## src/rtl/multi_counter_pkg.sv

```systemverilog
// multi_counter_pkg: shared defaults, response payload type and helpers for the multi-counter blocks.
`default_nettype none

package multi_counter_pkg;

  localparam int CNTRS_N    = 256;
  localparam int CNTRS_W    = 32;
  localparam int CNTRS_ID_W = $clog2(CNTRS_N);
  localparam int Q_N        = 8;
  localparam int Q_CNT_W    = $clog2(Q_N) + 1;

  typedef struct packed {
    logic [CNTRS_ID_W-1:0] id;
    logic [CNTRS_W-1:0]    dat;
  } rsp_t;

  function automatic logic [15:0] sat_inc16(input logic [15:0] v);
    return (v == 16'hFFFF) ? v : v + 16'd1;
  endfunction

endpackage

`default_nettype wire

```

## src/rtl/multi_counter_status_fifo.sv

```systemverilog
// multi_counter_status_fifo: N-entry FIFO with fall-through head read; a push into a full FIFO
// succeeds only when a pop frees the slot in the same cycle, otherwise it is discarded.
`default_nettype none

module multi_counter_status_fifo
  import multi_counter_pkg::*;
#(
  parameter int W     = $bits(rsp_t),
  parameter int N     = 8,
  parameter int CNT_W = $clog2(N) + 1
) (
  input  logic             clk,
  input  logic             rst_n,
  input  logic             push_i,
  input  logic [W-1:0]     wdata_i,
  input  logic             pop_i,
  output logic [W-1:0]     rdata_o,
  output logic [CNT_W-1:0] occ_o,
  output logic             full_o,
  output logic             empty_o
);

  localparam int PTR_W = $clog2(N);
  localparam logic [CNT_W-1:0] FULL_LVL = N[CNT_W-1:0];

  logic [W-1:0]     mem_q [N];
  logic [PTR_W-1:0] wptr_q, wptr_d;
  logic [PTR_W-1:0] rptr_q, rptr_d;
  logic [CNT_W-1:0] occ_q, occ_d;
  logic             do_push, do_pop;

  assign full_o  = (occ_q == FULL_LVL);
  assign empty_o = (occ_q == '0);
  assign occ_o   = occ_q;
  assign rdata_o = mem_q[rptr_q];

  assign do_pop  = pop_i & ~empty_o;
  assign do_push = push_i & (~full_o | do_pop);

  // N is a power of two, so natural pointer wrap gives modulo-N addressing.
  always_comb begin
    wptr_d = wptr_q;
    rptr_d = rptr_q;
    occ_d  = occ_q;
    if (do_push) wptr_d = wptr_q + 1'b1;
    if (do_pop)  rptr_d = rptr_q + 1'b1;
    case ({do_push, do_pop})
      2'b10:   occ_d = occ_q + 1'b1;
      2'b01:   occ_d = occ_q - 1'b1;
      default: occ_d = occ_q;
    endcase
  end

  always_ff @(posedge clk or negedge rst_n) begin
    if (!rst_n) begin
      wptr_q <= '0;
      rptr_q <= '0;
      occ_q  <= '0;
    end else begin
      wptr_q <= wptr_d;
      rptr_q <= rptr_d;
      occ_q  <= occ_d;
    end
  end

  always_ff @(posedge clk) begin
    if (do_push) mem_q[wptr_q] <= wdata_i;
  end

endmodule

`default_nettype wire

```

## src/rtl/multi_counter_status_q.sv

```systemverilog
// multi_counter_status_q: captures query results into a FIFO for the host and stalls query issue at capacity.
// Optional MULTI_COUNTER_STATUS_Q_ERR_EN adds sticky overflow flag ovf_r and saturating drop_cnt_r.
`default_nettype none

module multi_counter_status_q
  import multi_counter_pkg::*;
#(
  parameter int CNTRS_N    = 256,
  parameter int CNTRS_W    = 32,
  parameter int CNTRS_ID_W = $clog2(CNTRS_N),
  parameter int Q_N        = 8,
  parameter int Q_CNT_W    = $clog2(Q_N) + 1
) (
  input  logic                  clk,
  input  logic                  rst_n,
  input  logic                  cmd_pass,
  input  logic                  cmd_qry,
  output logic                  cmd_stall,
  input  logic                  status_pass,
  input  logic                  status_qry,
  input  logic [CNTRS_ID_W-1:0] status_id,
  input  logic [CNTRS_W-1:0]    status_dat,
  output logic                  rsp_vld,
  output logic [CNTRS_ID_W-1:0] rsp_id,
  output logic [CNTRS_W-1:0]    rsp_dat,
  input  logic                  rsp_ack
`ifdef MULTI_COUNTER_STATUS_Q_ERR_EN
  ,
  output logic                  ovf_r,
  output logic [15:0]           drop_cnt_r
`endif
);

  // Local payload type so overridden id/data widths are honoured.
  typedef struct packed {
    logic [CNTRS_ID_W-1:0] id;
    logic [CNTRS_W-1:0]    dat;
  } q_rsp_t;

  localparam logic [Q_CNT_W:0]   STALL_LVL = Q_N[Q_CNT_W:0];
  localparam logic [Q_CNT_W-1:0] INFL_MAX  = '1;

  logic               push, pop, issue;
  logic               fifo_full, fifo_empty;
  logic [Q_CNT_W-1:0] occ;
  logic [Q_CNT_W-1:0] inflight_q, inflight_d;
  logic [Q_CNT_W:0]   load;
  q_rsp_t             wr_ent, rd_ent;

  assign push  = status_pass & status_qry;
  assign issue = cmd_pass & cmd_qry;
  assign pop   = rsp_vld & rsp_ack;

  assign wr_ent.id  = status_id;
  assign wr_ent.dat = status_dat;

  multi_counter_status_fifo #(
    .W     ($bits(q_rsp_t)),
    .N     (Q_N),
    .CNT_W (Q_CNT_W)
  ) u_fifo (
    .clk     (clk),
    .rst_n   (rst_n),
    .push_i  (push),
    .wdata_i (wr_ent),
    .pop_i   (pop),
    .rdata_o (rd_ent),
    .occ_o   (occ),
    .full_o  (fifo_full),
    .empty_o (fifo_empty)
  );

  assign rsp_vld = ~fifo_empty;
  assign rsp_id  = rd_ent.id;
  assign rsp_dat = rd_ent.dat;

  // A push with nothing outstanding is still captured; the count just holds at zero.
  always_comb begin
    inflight_d = inflight_q;
    if (issue && !push) begin
      if (inflight_q != INFL_MAX) inflight_d = inflight_q + 1'b1;
    end else if (push && !issue) begin
      if (inflight_q != '0) inflight_d = inflight_q - 1'b1;
    end
  end

  always_ff @(posedge clk or negedge rst_n) begin
    if (!rst_n) inflight_q <= '0;
    else        inflight_q <= inflight_d;
  end

  assign load      = {1'b0, occ} + {1'b0, inflight_q};
  assign cmd_stall = (load >= STALL_LVL);

`ifdef MULTI_COUNTER_STATUS_Q_ERR_EN
  logic        drop;
  logic        ovf_q;
  logic [15:0] drop_cnt_q;

  assign drop = push & fifo_full & ~pop;

  always_ff @(posedge clk or negedge rst_n) begin
    if (!rst_n) begin
      ovf_q      <= 1'b0;
      drop_cnt_q <= '0;
    end else if (drop) begin
      ovf_q      <= 1'b1;
      drop_cnt_q <= sat_inc16(drop_cnt_q);
    end
  end

  assign ovf_r      = ovf_q;
  assign drop_cnt_r = drop_cnt_q;
`else
  logic unused_full;
  assign unused_full = fifo_full;
`endif

endmodule

`default_nettype wire

```

## config.mk

```make
export PLATFORM = asap7
export DESIGN_NAME = multi_counter_status_q
export DESIGN_NICKNAME = d
export VERILOG_FILES = /design/src/rtl/multi_counter_pkg.sv /design/src/rtl/multi_counter_status_fifo.sv /design/src/rtl/multi_counter_status_q.sv
export SDC_FILE = /design/constraint.sdc
export NUM_CORES = 1
export LEC_CHECK = 0
export BUFFER_PORTS_ARGS = -buffer_cell BUFx2_ASAP7_75t_R
export CAP_MARGIN = 10
export CORE_UTILIZATION = 54
export CORNER = TC
export CTS_BUF_LIST = BUFx2_ASAP7_75t_R BUFx4_ASAP7_75t_R BUFx8_ASAP7_75t_R
export DETAILED_ROUTE_END_ITERATION = 8
export PLACE_DENSITY_LB_ADDON = 0.1
export SLEW_MARGIN = 30
export SYNTH_ARGS = -nofsm -noshare
export SYNTH_HDL_FRONTEND = slang
export SYNTH_SLANG_ARGS = --single-unit
export TNS_END_PERCENT = 10
```

## constraint.sdc

```tcl
# times in ps, capacitances in fF
create_clock -name clk -period 340 [get_ports clk]
set_input_delay 51 -clock clk [delete_from_list [all_inputs] [get_ports clk]]
set_output_delay 51 -clock clk [all_outputs]
set_load 1 [all_outputs]
```

Word level (Yosys, flattened, before mapping)
Memory sizes are Yosys's and may differ from the RTL's. Index checks and enable logic that the tools add are counted.

Register bits after elaboration: 14. Bits in latches: 0. Bits in writable memories: 320. Memory bits (read-only): 0. Input bits: 47. Output and inout bits: 42. Word-level logic and storage cells: 43. Memories: 1.

Memory list: u_fifo.mem_q (depth 8, width 40, rd ports 1, clocked after memory_dff 0, wr ports 1, RTL line multi_counter_status_fifo.sv:26) `logic [W-1:0] mem_q [N];`.

$add $sub $neg: 7. Multipliers: 0. Divide/modulo/power cells: 0. Magnitude comparators: 1. Equal/unequal tests: 5. Shifts and indexed selects: 0. Multiplexer cells: 7. Bitwise gates (word level): 8. Reduce and logical (&&, ||, !) cells: 10.

Operators with widths (number): 2-to-1 mux 4 bit (4); adder 4 x 1 -> 4 bit (second input constant) (2); case mux 4 bit (2 select lines) (1); subtractor 4 x 1 -> 4 bit (second input constant) (2); adder 3 x 1 -> 3 bit (second input constant) (2); nonzero test 2 bit (3); adder 4 x 4 -> 5 bit (1); bitwise AND 1 bit (5); >= comparator 5 x 4 -> 1 bit (second input constant) (1); equality test 4 bit (second input constant) (1); zero test 4 bit (1); inequality test 4 bit (second input constant) (1); nonzero test 4 bit (1); AND reduction 3 bit (1); equality test 2 x 1 -> 1 bit (second input constant) (1); equality test 2 bit (second input constant) (1); logical AND 1 bit (2); zero test 1 bit (2); 2-to-1 mux 1 bit (2); inequality test 2 x 1 -> 1 bit (second input constant) (1); inverter 1 bit (2); OR 1 bit (1).

Logic depth before layout (Yosys ltp)
Gate-level depths: netlist of run 1.

Depth in word-level cells: 8. Depth in mapped cells: 10. Gate-level depth less buffers: 9.

By module
From an unflattened synthesis of run 1, not the netlist that was laid out.

Cells, all modules: 1823. Area, all modules: 237.202 um^2.

Modules (own cells, without submodules): multi_counter_status_fifo (times used 1, cells an instance 1781, area each 232.012 um^2, seq. area each 97.103 um^2); multi_counter_status_q (times used 1, cells an instance 42, area each 5.190 um^2, seq. area each 1.516 um^2).

Worst setup path after synthesis of run 1
OpenSTA, ideal clock, no wires.

Path type: input to register. From: input port status_pass. To: register inflight_q[3]. Setup time: 18.9 ps. Arrival: 302.4 ps. Data required time: 321.1 ps. Setup slack: 18.7 ps. Stages on the path: 10. Path buffers: 1. Cells stage by stage: NAND2x1 BUFx2 NAND2x1 INVx1 FAx1 FAx1 INVx1 AO21x1 AO22x1 XOR2x2.

Word-level cells in the longest chain between the ends: 5. Elaborated cells on any way between the ends: 9. Classes of those cells: 1 x eq/ne; 1 x mux; 1 x bitwise; 6 x reduce/logical.

Ends and longest elaborated chain: start: declaration (RTL line multi_counter_status_q.sv:19) `input logic status_pass,`; bitwise AND 1 bit * (RTL line multi_counter_status_q.sv:50) `assign push = status_pass & status_qry;`; zero test 1 bit (RTL line multi_counter_status_q.sv:80) `if (issue && !push) begin`; logical AND 1 bit (RTL line multi_counter_status_q.sv:80); inequality test 2 x 1 -> 1 bit (no source line) / nonzero test 2 bit (equally long branches); AND reduction 3 bit (no source line); end signal: assignment (RTL line multi_counter_status_q.sv:89) `else inflight_q <= inflight_d;`; end: declaration (RTL line multi_counter_status_q.sv:46) `logic [Q_CNT_W-1:0] inflight_q, inflight_d;`.

Mark *: on every way between the ends. The rest lies on a longest branch, timed or not. A chain may end at the register's enable or synchronous reset.

Final worst setup path of run 1
From: register u_fifo.rptr_q[0]. To: output port rsp_dat[31].

Word-level cells in the longest chain between the ends: 1.

Ends and longest elaborated chain: start: declaration (RTL line multi_counter_status_fifo.sv:28) `logic [PTR_W-1:0] rptr_q, rptr_d;`; start signal: assignment (RTL line multi_counter_status_fifo.sv:61) `rptr_q <= rptr_d;`; memory read (8 x 40 bit); end: declaration (RTL line multi_counter_status_q.sv:25) `output logic [CNTRS_W-1:0] rsp_dat,`.

No other way between the ends.

==> results.toml, run 1 <==
[status]
outcome = "finished, violations left"
failing_checks = "negative setup slack"

[route]
routed_wl_um = 5800
remaining_drc_errors = 0
detail_routed_via_count_per_cell = 8.169
drtIter0Drc = 425
final_antenna_net_count = 0
num_vias = 17620
drt-pass1-iter-count = 4
routed_wire_length_per_instance_um = 2.689

[place]
placer_congestion = 0.5389
place.port_buffers = 88
hpwlAfterDp_um = 3060
dpl.cell_count = 1950
detailedPlace.worstSlack_ps = 22.41

[synth]
post_synth_num_cell_types = 36
post_synth_xor_area_fraction_pct = 0.6847
synth_simple_gate_area_share_pct = 16.63
syn_area_per_cell_um2 = 0.1293
syn-cell-area_um2 = 234.2
synth_fa_ha_area_share_pct = 0.3174
postSynthRegisterBits = 334
synth_comb_area_leader = "compound AO/OA/AOI/OAI gates"
synth-seq-area-share_pct = 42.10
yosysWarnings = 1
compound_gate_fraction_of_synth_area_pct = 31.60
synth_cells = 1811

[global_routing]
largest_net_degree_at_the_start_of_global_routing = 81
gr_peak_layer = "M2"
globalRoutem2Util_pct = 30.93
globalRoutem3Util_pct = 25.01
grt_first_pass_wirelength_um = 8439
grtUsageTotal_pct = 12.50
globalRouteOverflowTotal = 0
grt_pass1_vias = 15240
m4_usage_pct = 2.728

[pwr]
worst_ir_drop_vdd_mv = 9.259
totalPowerFinal_mw = 7.380
power_density_nw_per_um2 = 28000
cellLeakagePower_nw = 211.8

[setup_path]
timing.setup.critical_path_class = "flip-flop to output port"
critPathRequiredTime_ps = 289
endpoint_kind = "output port"
critPathMaxFanout = 43
critPathLaunchType = "flip-flop"
worstPathArrival_ps = 370

[timing]
final_hold_viol_count = 0
layout_setup_ws_ps = -81.37
rsz_0062_raised_after_global_routing = "yes"
slew_headroom_pct = 44.85
setup_viol = 42
maxSlewViolCount = 0
worst_pin_slew_ps = 176.5
max_freq_mhz = 2373
timing.final.crit_period_ps = 421.4
finalCritPeriodShare_pct = 123.9
fin_skew_ps = 8.625

[final_layout]
nets = 2027
inserted_diodes = 0
final_cells = 2157
layout_common_cells = "DFFHQNx1_ASAP7_75t_R, AO21x1_ASAP7_75t_R, BUFx2_ASAP7_75t_R"
final_core_utilization_pct = 61.77
final_common_cell = "DFFHQNx1_ASAP7_75t_R"
number_of_fill_cells_in_the_layout = 2259
drive_gt1_share_pct = 31.72
area_growth_pct = 12.51

[floorplanning]
ioPinCount = 89
coreArea_um2 = 426.6
die_width_um = 22.83
rows = 76
floorplan_die_height_um = 22.83
initial_utilization_pct = 54.91
die_area_um2 = 521.1

[worst_hold_path]
min_path_type = "input pin to flip-flop"

[clock_tree]
cts-root-to-sink-buffers = 3
cts_htree_levels = 2
cts_tree = "built"
clkLatencyLatePin_ps = 103
root_buffer = "BUFx4_ASAP7_75t_R"
cts_made_buffers = 42
clock_sinks = 334
cts.reportedPaths.clkPinSlew_ps = 16

[job]
maxCapViolations = 0
[critical path, stage by stage, from the launching register on]
cell and delay, ps:
DFFASRHQNx1_ASAP7_75t_R 70, BUFx5_ASAP7_75t_R 46, OA211x2_ASAP7_75t_R 61, OR3x1_ASAP7_75t_R 30, AND2x2_ASAP7_75t_R 23, BUFx2_ASAP7_75t_R 20
[final timing paths]
| path | startpoint | to | slack (ps) | depth (start not counted) |
|---|---|---|---|---|
| worst max-delay path | u_fifo.rptr_q[0] | rsp_dat[31] | -81 | 5 |
| worst min-delay path | status_dat[2] | u_fifo.mem_q[2][2] | 6 | 4 |
| worst max register to register | u_fifo.occ_o[0] | u_fifo.occ_o[1] | 23 | 7 |
| worst min register to register | u_fifo.mem_q[2][14] | u_fifo.mem_q[2][14] | 65 | 2 |
| max in group asynchronous | rst_n | inflight_q[3] | 292 | 5 |
| min in group asynchronous | rst_n | u_fifo.rptr_q[2] | 19 | 5 |
[sequential cells by signal, indices dropped and copies added, names as in the netlist]
name and flops:
u_fifo.occ_o 4, inflight_q 4, u_fifo.wptr_q 3, u_fifo.mem_q 320
u_fifo.rptr_q 3
[layer usage]
layer | routed length (um) | vias to the layer above
M7 | 0 | -
M6 | 0 | 0
M5 | 120 | 0
M4 | 671 | 122
M3 | 2767 | 1223
M2 | 2242 | 9721
M1 | - | 6554
[cell usage after synthesis (all sizes together)]
cell	count	share of area (%)
AO221	1	0.062
AOI211	1	0.075
DFFHQN	320	40
OR2	2	0.075
BUF	172	5.9
AND2	51	1.9
OAI21	1	0.050
AO32	1	0.050
AO211	1	0.10
XOR2	1	0.068
AOI21	192	9.6
AND3	6	0.28
DFFASRHQN	14	2.3
MAJ	1	0.056
OR4	43	1.9
FA	3	0.26
NAND3	4	0.33
INV	146	2.7
AO22	1	0.056
NAND2	134	5.0
XNOR2	9	0.62
AO21	315	12
NOR2	84	3.1
OR3	57	2.1
OA21	71	3.1
TIEHI	1	0.019
AND4	43	1.9
OA211	136	6.8
[through the flow]
step                      cell area, um^2  hold WS [ps]  TNS (ps)
after floorplan                     234.8         29.84         0
after global placement              238.8         63.18         0
after detailed placement            238.8         62.62         0
after CTS                           257.2       0.01332     -2848
after global routing                263.5        0.1375     -3700
final                               263.5         5.971     -3015
[where the power goes]
| part | leakage (nW) | internal, mW | switching [mW] |
|---|---|---|---|
| Sequential | 76.0 | 2.30 | 0.452 |
| Combinational | 122 | 1.93 | 1.72 |
| Clock | 13.6 | 0.556 | 0.425 |
[kinds of logic after synthesis]
logic type | after synthesis
fa+ha+maj | 4
buf+inv | 318
simple gates | 424
other cells | 1
flops | 334
xor+xnor | 10
compound gates | 720
[cell type report]
| class | instances | area (um^2) | share of cell area [%] |
|---|---|---|---|
| tie cells | 14 | 0.6124 | 0.2324 |
| inverters | 146 | 6.444 | 2.445 |
| clock inverters | 3 | 0.4520 | 0.1715 |
| clock buffers | 69 | 10.18 | 3.862 |
| multi-input cells | 1158 | 115.4 | 43.78 |
| repair buffers | 281 | 27.41 | 10.40 |
| well taps | 152 | 4.432 | 1.682 |
| flip-flops and latches | 334 | 98.62 | 37.42 |
[what timing repair did]
item                                    in CTS  in global routing
resized for setup                           24                 61
hold buffers                                88                 21
cloned                                       1                 20
endpoints found under the hold margin      294                 41
endpoints found under the setup margin      42                 42
pin swaps                                   15                  9
setup buffers                                4                  1
Power figures use the tool's default switching activity.
==> inputs of run 2 (changes only) <==
--- a/config.mk
+++ b/config.mk
@@ -5,6 +5,7 @@
 export SDC_FILE = /design/constraint.sdc
 export NUM_CORES = 1
 export LEC_CHECK = 0
+export ABC_AREA = 1
 export BUFFER_PORTS_ARGS = -buffer_cell BUFx2_ASAP7_75t_R
 export CAP_MARGIN = 10
 export CORE_UTILIZATION = 54
==> results.toml, run 2 <==
[timing]
finalCritPeriodShare_pct = 119.9
maxSlewViolCount = 0
final_hold_viol_count = 0
layout_setup_ws_ps = -67.53
rsz_0062_raised_after_global_routing = "yes"
hold-worst-slack_ps = 8.031
fin_tns_setup_ps = -2388
worst_pin_slew_ps = 161.0
slew_headroom_pct = 49.69
fin_skew_ps = 7.085
setup_viol = 40
timing.final.crit_period_ps = 407.5
max_freq_mhz = 2454

[setup_path]
critPathSlowestCell = "DFFASRHQNx1_ASAP7_75t_R"
worst_r2r_path_depth = 7
regToRegStartpoint = "u_fifo.occ_o[2]"
critPathLaunchType = "flip-flop"
setup.worst_path.end = "rsp_dat[24]"
worstPathArrival_ps = 357
critPathRequiredTime_ps = 289
regToRegEndpoint = "u_fifo.mem_q[5][16]"
critPathLaunch = "u_fifo.rptr_q[1]"
critical_path.max_stage_delay_ps = 66
regToRegSetupSlack_ps = 11
endpoint_kind = "output port"
timing.setup.critical_path_class = "flip-flop to output port"
critPathMaxFanout = 19
cells_traversed_along_the_worst_timing_path = "INVx2, NAND2x2, BUFx6f, BUFx12f, OAI22x1, OR3x1, AND2x2, BUFx3"

[clock_tree]
cts-root-to-sink-buffers = 3
cts.reportedPaths.clkPinSlew_ps = 15
clkLatencyLatePin_ps = 103
cts_htree_levels = 2
clock_sinks = 334
root_buffer = "BUFx4_ASAP7_75t_R"
cts_tree = "built"
cts_made_buffers = 41

[worst_hold_path]
worst_hold_path.num_cells = 6
min_path_type = "input pin to flip-flop"

[final_layout]
inserted_diodes = 0
drive_gt1_share_pct = 22.44
largest_reg_flops = 320
final_common_cell = "AO21x1_ASAP7_75t_R"
top_register = "u_fifo.mem_q"
area_growth_pct = 10.71
nets = 2075
layout_common_cells = "AO21x1_ASAP7_75t_R, DFFHQNx1_ASAP7_75t_R, OR3x1_ASAP7_75t_R"
number_of_fill_cells_in_the_layout = 2367

[route]
drt-pass1-iter-count = 4
final_antenna_net_count = 0
detail_routed_via_count_per_cell = 8.037
remaining_drc_errors = 0
routed_wl_um = 5673
routed_wire_length_per_instance_um = 2.569
m4_wirelength_um = 598
drtIter0Drc = 360
m2_length_um = 2171
m3_wirelength_um = 2803
top_layer = "M5"
num_vias = 17750

[synth]
synth_cells = 1887
synth_commonest_cells = "AO21x1_ASAP7_75t_R, DFFHQNx1_ASAP7_75t_R, OR3x1_ASAP7_75t_R"
synth-seq-area-share_pct = 41.31
async_reset_ff_share_pct = 4.192
yosys.area.top_type = "DFFHQNx1_ASAP7_75t_R"
postSynthRegisterBits = 334
post_synth_num_cell_types = 32
compound_gate_fraction_of_synth_area_pct = 25.68
yosysWarnings = 1
synth_simple_gate_area_share_pct = 24.58
synth_fa_ha_area_share_pct = 0.2565
post_synth_xor_area_fraction_pct = 0.8733
synth_comb_area_leader = "compound AO/OA/AOI/OAI gates"
post-synth-top-area-fraction_pct = 39.08
post-synth-top-count-cell = "AO21x1_ASAP7_75t_R"
synth_area_leaders = "DFFHQNx1_ASAP7_75t_R, AO21x1_ASAP7_75t_R, OR3x1_ASAP7_75t_R"
dominantRegCellSynth = "DFFHQNx1_ASAP7_75t_R"
syn-cell-area_um2 = 238.7
syn_area_per_cell_um2 = 0.1265

[pwr]
worst_ir_drop_vdd_mv = 11.08
power_density_nw_per_um2 = 27690
cellLeakagePower_nw = 210.2

[global_routing]
grtUsageTotal_pct = 12.29
globalRouteOverflowTotal = 0
largest_net_degree_at_the_start_of_global_routing = 123
grt_first_pass_wirelength_um = 8507
grt_pass1_vias = 16210

[place]
hpwlAfterDp_um = 3050
detailedPlace.worstSlack_ps = 10.48
place.port_buffers = 88
placer_congestion = 0.5460

[status]
outcome = "finished, violations left"
failing_checks = "negative setup slack"

[floorplanning]
die_width_um = 23.03
initial_utilization_pct = 54.81
ioPinCount = 89
die_area_um2 = 530.2
coreArea_um2 = 435.6
rows = 77
floorplan_die_height_um = 23.03

[job]
maxCapViolations = 0
## run 2: changes by cell type after synthesis, sizes merged, moves of 30 or more
| cell | before | now |
|---|---|---|
| AOI22 | 0 | 30 |
| AND4 | 43 | 1 |
| AOI21 | 192 | 23 |
| OR3 | 57 | 294 |
| NAND2 | 134 | 249 |
| OA211 | 136 | 32 |
| OR4 | 43 | 0 |
| INV | 146 | 64 |
| AND2 | 51 | 13 |
| AO21 | 315 | 463 |
## run 2: cell type report
class | instances | area (um^2) | share of cell area [%]
tie | 14 | 0.6124 | 0.2317
clock buffer | 70 | 9.973 | 3.773
sequential | 334 | 98.62 | 37.31
tap | 154 | 4.491 | 1.699
timing repair buffer | 255 | 24.70 | 9.344
clock inverter | 2 | 0.1312 | 0.04964
inverter | 64 | 2.974 | 1.125
multi-input combinational | 1315 | 122.8 | 46.47
## run 2: critical path: cells and delay by family, from the launching register on
kind / cells / cell delay [ps]
AND/OR/NAND/NOR: 3 / 80
buffers and inverters: 4 / 90
flip-flops: 1 / 66
AO/OA/AOI/OAI: 1 / 13
## run 2: routing by layer
| layer | track usage (%) | up-vias |
|---|---|---|
| M6 | 0 | 0 |
| M1 | - | 6727 |
| M3 | 25.60 | 1090 |
| M5 | 1.770 | 0 |
| M7 | 0 | - |
| M2 | 29.39 | 9809 |
| M4 | 2.924 | 119 |
## run 2: metrics by stage
stage	std cells	power [mW]	cell area (um^2)	util (%)
finish	2208	7.318	264.3	60.68
global route	2208	7.555	264.3	60.68
CTS	2176	7.135	259.2	59.51
detailed placement	2019	6.159	242.4	55.65
global placement	2019	6.136	242.4	55.65
floorplan	1900	5.619	239.3	-
## run 2: timing repair
action / 4_1_cts / 5_1_grt
hold buffers: 84 / 12
gates cloned: 0 / 9
setup buffers: 1 / 12
endpoints found under the hold margin: 276 / 18
pin swaps: 3 / 16
gates resized for setup: 18 / 46
endpoints found under the setup margin: 40 / 42
## run 2: cell families after synthesis
kind of cell	after synthesis
AND/OR/NAND/NOR	663
AO/OA/AOI/OAI	636
flip-flops	334
buffers and inverters	237
XOR/XNOR	13
adder cells (fa/ha/maj)	3
other	1
## run 2: worst min-delay path by stage
stage | from | endpoint | slack, ps
after global placement | rst_n | u_fifo.occ_o[3] | 62
after CTS | status_dat[12] | u_fifo.mem_q[3][12] | 2
final | status_qry | u_fifo.occ_o[3] | 8
after detailed placement | rst_n | u_fifo.occ_o[3] | 62
after global routing | status_dat[10] | u_fifo.mem_q[2][10] | -0.3
after floorplan | rst_n | inflight_q[0] | 30
## run 2: power by group
part | internal [mW] | total, mW | switching, mW
logic | 1.85 | 3.65 | 1.81
clock network | 0.538 | 0.954 | 0.416
registers | 2.31 | 2.71 | 0.397
==> inputs of run 3 (changes only) <==
--- a/config.mk
+++ b/config.mk
@@ -6,12 +6,12 @@
 export NUM_CORES = 1
 export LEC_CHECK = 0
 export ABC_AREA = 1
-export BUFFER_PORTS_ARGS = -buffer_cell BUFx2_ASAP7_75t_R
 export CAP_MARGIN = 10
 export CORE_UTILIZATION = 54
 export CORNER = TC
 export CTS_BUF_LIST = BUFx2_ASAP7_75t_R BUFx4_ASAP7_75t_R BUFx8_ASAP7_75t_R
 export DETAILED_ROUTE_END_ITERATION = 8
+export DONT_BUFFER_PORTS = 1
 export PLACE_DENSITY_LB_ADDON = 0.1
 export SLEW_MARGIN = 30
 export SYNTH_ARGS = -nofsm -noshare
==> results.toml, run 3 (same netlist as run 2, synthesis figures left out) <==
[timing]
rsz_0062_raised_after_global_routing = "yes"
layout_setup_ws_ps = -51.00
fin_tns_setup_ps = -2531
final_hold_viol_count = 0
timing.final.crit_period_ps = 391.0
finalCritPeriodShare_pct = 115.0
setup_viol = 116
fin_skew_ps = 7.204
slew_headroom_pct = 35.94
worst_pin_slew_ps = 205.0
maxSlewViolCount = 0
max_freq_mhz = 2558

[final_layout]
stdcell_area_um2 = 264.0
top_register = "u_fifo.mem_q"
nets = 2068
layout_common_cells = "AO21x1_ASAP7_75t_R, DFFHQNx1_ASAP7_75t_R, OR3x1_ASAP7_75t_R"
final_common_cell = "AO21x1_ASAP7_75t_R"
largest_reg_flops = 320
inserted_diodes = 0
area_growth_pct = 10.58
drive_gt1_share_pct = 22.25

[route]
drtIter0Drc = 403
detail_routed_via_count_per_cell = 8.113
drt-pass1-iter-count = 7
routed_wl_um = 5788
final_antenna_net_count = 0
num_vias = 17870
remaining_drc_errors = 0
routed_wire_length_per_instance_um = 2.627

[global_routing]
grt_first_pass_wirelength_um = 8755
grt_pass1_vias = 16250
largest_net_degree_at_the_start_of_global_routing = 123
globalRouteOverflowTotal = 0
grtUsageTotal_pct = 12.79

[clock_tree]
clock_sinks = 334
cts_made_buffers = 42
cts-root-to-sink-buffers = 3
cts_tree = "built"
cts.reportedPaths.clkPinSlew_ps = 16
clkLatencyLatePin_ps = 102
cts_htree_levels = 2
root_buffer = "BUFx4_ASAP7_75t_R"

[setup_path]
critPathLaunchType = "flip-flop"
critPathMaxFanout = 7
worstPathArrival_ps = 340
timing.setup.critical_path_class = "flip-flop to output port"
cells_traversed_along_the_worst_timing_path = "INVx2, NAND2x2, BUFx6f, BUFx12f, OAI22x1, OR3x1, AND2x2"
critPathSlowestCell = "DFFASRHQNx1_ASAP7_75t_R"
regToRegSetupSlack_ps = -17
critPathRequiredTime_ps = 289
endpoint_kind = "output port"
critical_path.max_stage_delay_ps = 67

[floorplanning]
coreArea_um2 = 435.6
die_area_um2 = 530.2
die_width_um = 23.03
initial_utilization_pct = 54.81
floorplan_die_height_um = 23.03
rows = 77
ioPinCount = 89

[pwr]
p_switching_mw = 2.610
worst_ir_drop_vdd_mv = 10.56
cellLeakagePower_nw = 209.4
switching_power_share_of_the_total_pct = 35.95
power_density_nw_per_um2 = 27500
totalPowerFinal_mw = 7.260
power_frac_clock_pct = 13.9
p_seq_share_pct = 37.2
combPwrFrac_pct = 48.9
cell_internal_power_mw = 4.650

[status]
outcome = "finished, violations left"
failing_checks = "negative setup slack"

[place]
place.port_buffers = 0
placer_congestion = 0.5328
hpwlAfterDp_um = 3021
post_dp_cell_area_um2 = 235.7

[job]
maxCapViolations = 0

[worst_hold_path]
min_path_type = "input pin to asynchronous set/reset pin"
-- run 3: cell count changes in the layout (fill, tap and decap cells not counted), sizes merged --
cell and delta:
BUF -5
-- run 3: layout make-up --
type | instances | area, um^2
Fill cell | 2376 | 171.6
Multi-Input combinational cell | 1315 | 122.8
Clock inverter | 2 | 0.1166
Clock buffer | 73 | 10.77
Timing Repair Buffer | 247 | 23.56
Tie cell | 14 | 0.6124
Inverter | 64 | 3.018
Sequential cell | 334 | 98.62
Tap cell | 154 | 4.491
-- run 3: path summary, 6_finish.rpt --
| path | from | end | cells past startpoint |
|---|---|---|---|
| min in group clk | status_dat[20] | u_fifo.mem_q[2][20] | 4 |
| min reg2reg | u_fifo.mem_q[5][23] | u_fifo.mem_q[5][23] | 2 |
| min | rst_n | u_fifo.wptr_q[2] | 4 |
| max | u_fifo.rptr_q[1] | rsp_dat[7] | 7 |
| max in group asynchronous | rst_n | inflight_q[3] | 4 |
| max reg2reg | u_fifo.occ_o[1] | u_fifo.mem_q[7][35] | 7 |
-- run 3: worst max-delay path, delay by kind of cell, from the launching register on --
family	cells	cell delay (ps)
simple gates	3	82
compound gates	1	13
buf+inv	3	70
flops	1	67
-- run 3: what timing repair did --
item / in CTS / in global routing
setup buffers: 6 / 0
gates cloned: 8 / 1
endpoints found under the setup margin: 40 / 42
hold buffers: 168 / 9
pin swaps: 6 / 20
resized for setup: 40 / 11
hold endpoints to repair: 337 / 9
-- run 3: per-layer routing --
layer	global-route usage, %	wire length, um	vias to the layer above
M1	-	-	6716
M2	31.37	2172	9806
M3	26.08	2842	1226
M4	2.749	650	126
M5	2.050	123	0
M6	0	0	0
M7	0	0	-
-- run 3: through the flow --
| step | util (%) | cells | hold WS [ps] | setup WS, ps |
|---|---|---|---|---|
| final | 60.61 | 2203 | 6.693 | -51.00 |
| after CTS | 60.15 | 2190 | 0.08701 | -47.70 |
| after floorplan | - | 1900 | 29.84 | 37.51 |
| after global placement | 54.11 | 1933 | 30.36 | 30.00 |
| after detailed placement | 54.11 | 1933 | 30.35 | 29.27 |
| after global routing | 60.61 | 2203 | 0.008660 | -63.24 |
-- run 3: power groups by stage --
| stage | combinational (mW) | sequential [mW] | clock, mW |
|---|---|---|---|
| 6_report | 3.55 | 2.70 | 1.01 |
| 5_1_grt | 3.71 | 2.74 | 1.05 |
| 4_1_cts | 3.50 | 2.70 | 1.01 |
| 3_5_place_dp | 3.23 | 2.75 | 0 |
| 3_3_place_gp | 3.21 | 2.74 | 0 |
| 2_1_floorplan | 2.92 | 2.69 | 0 |
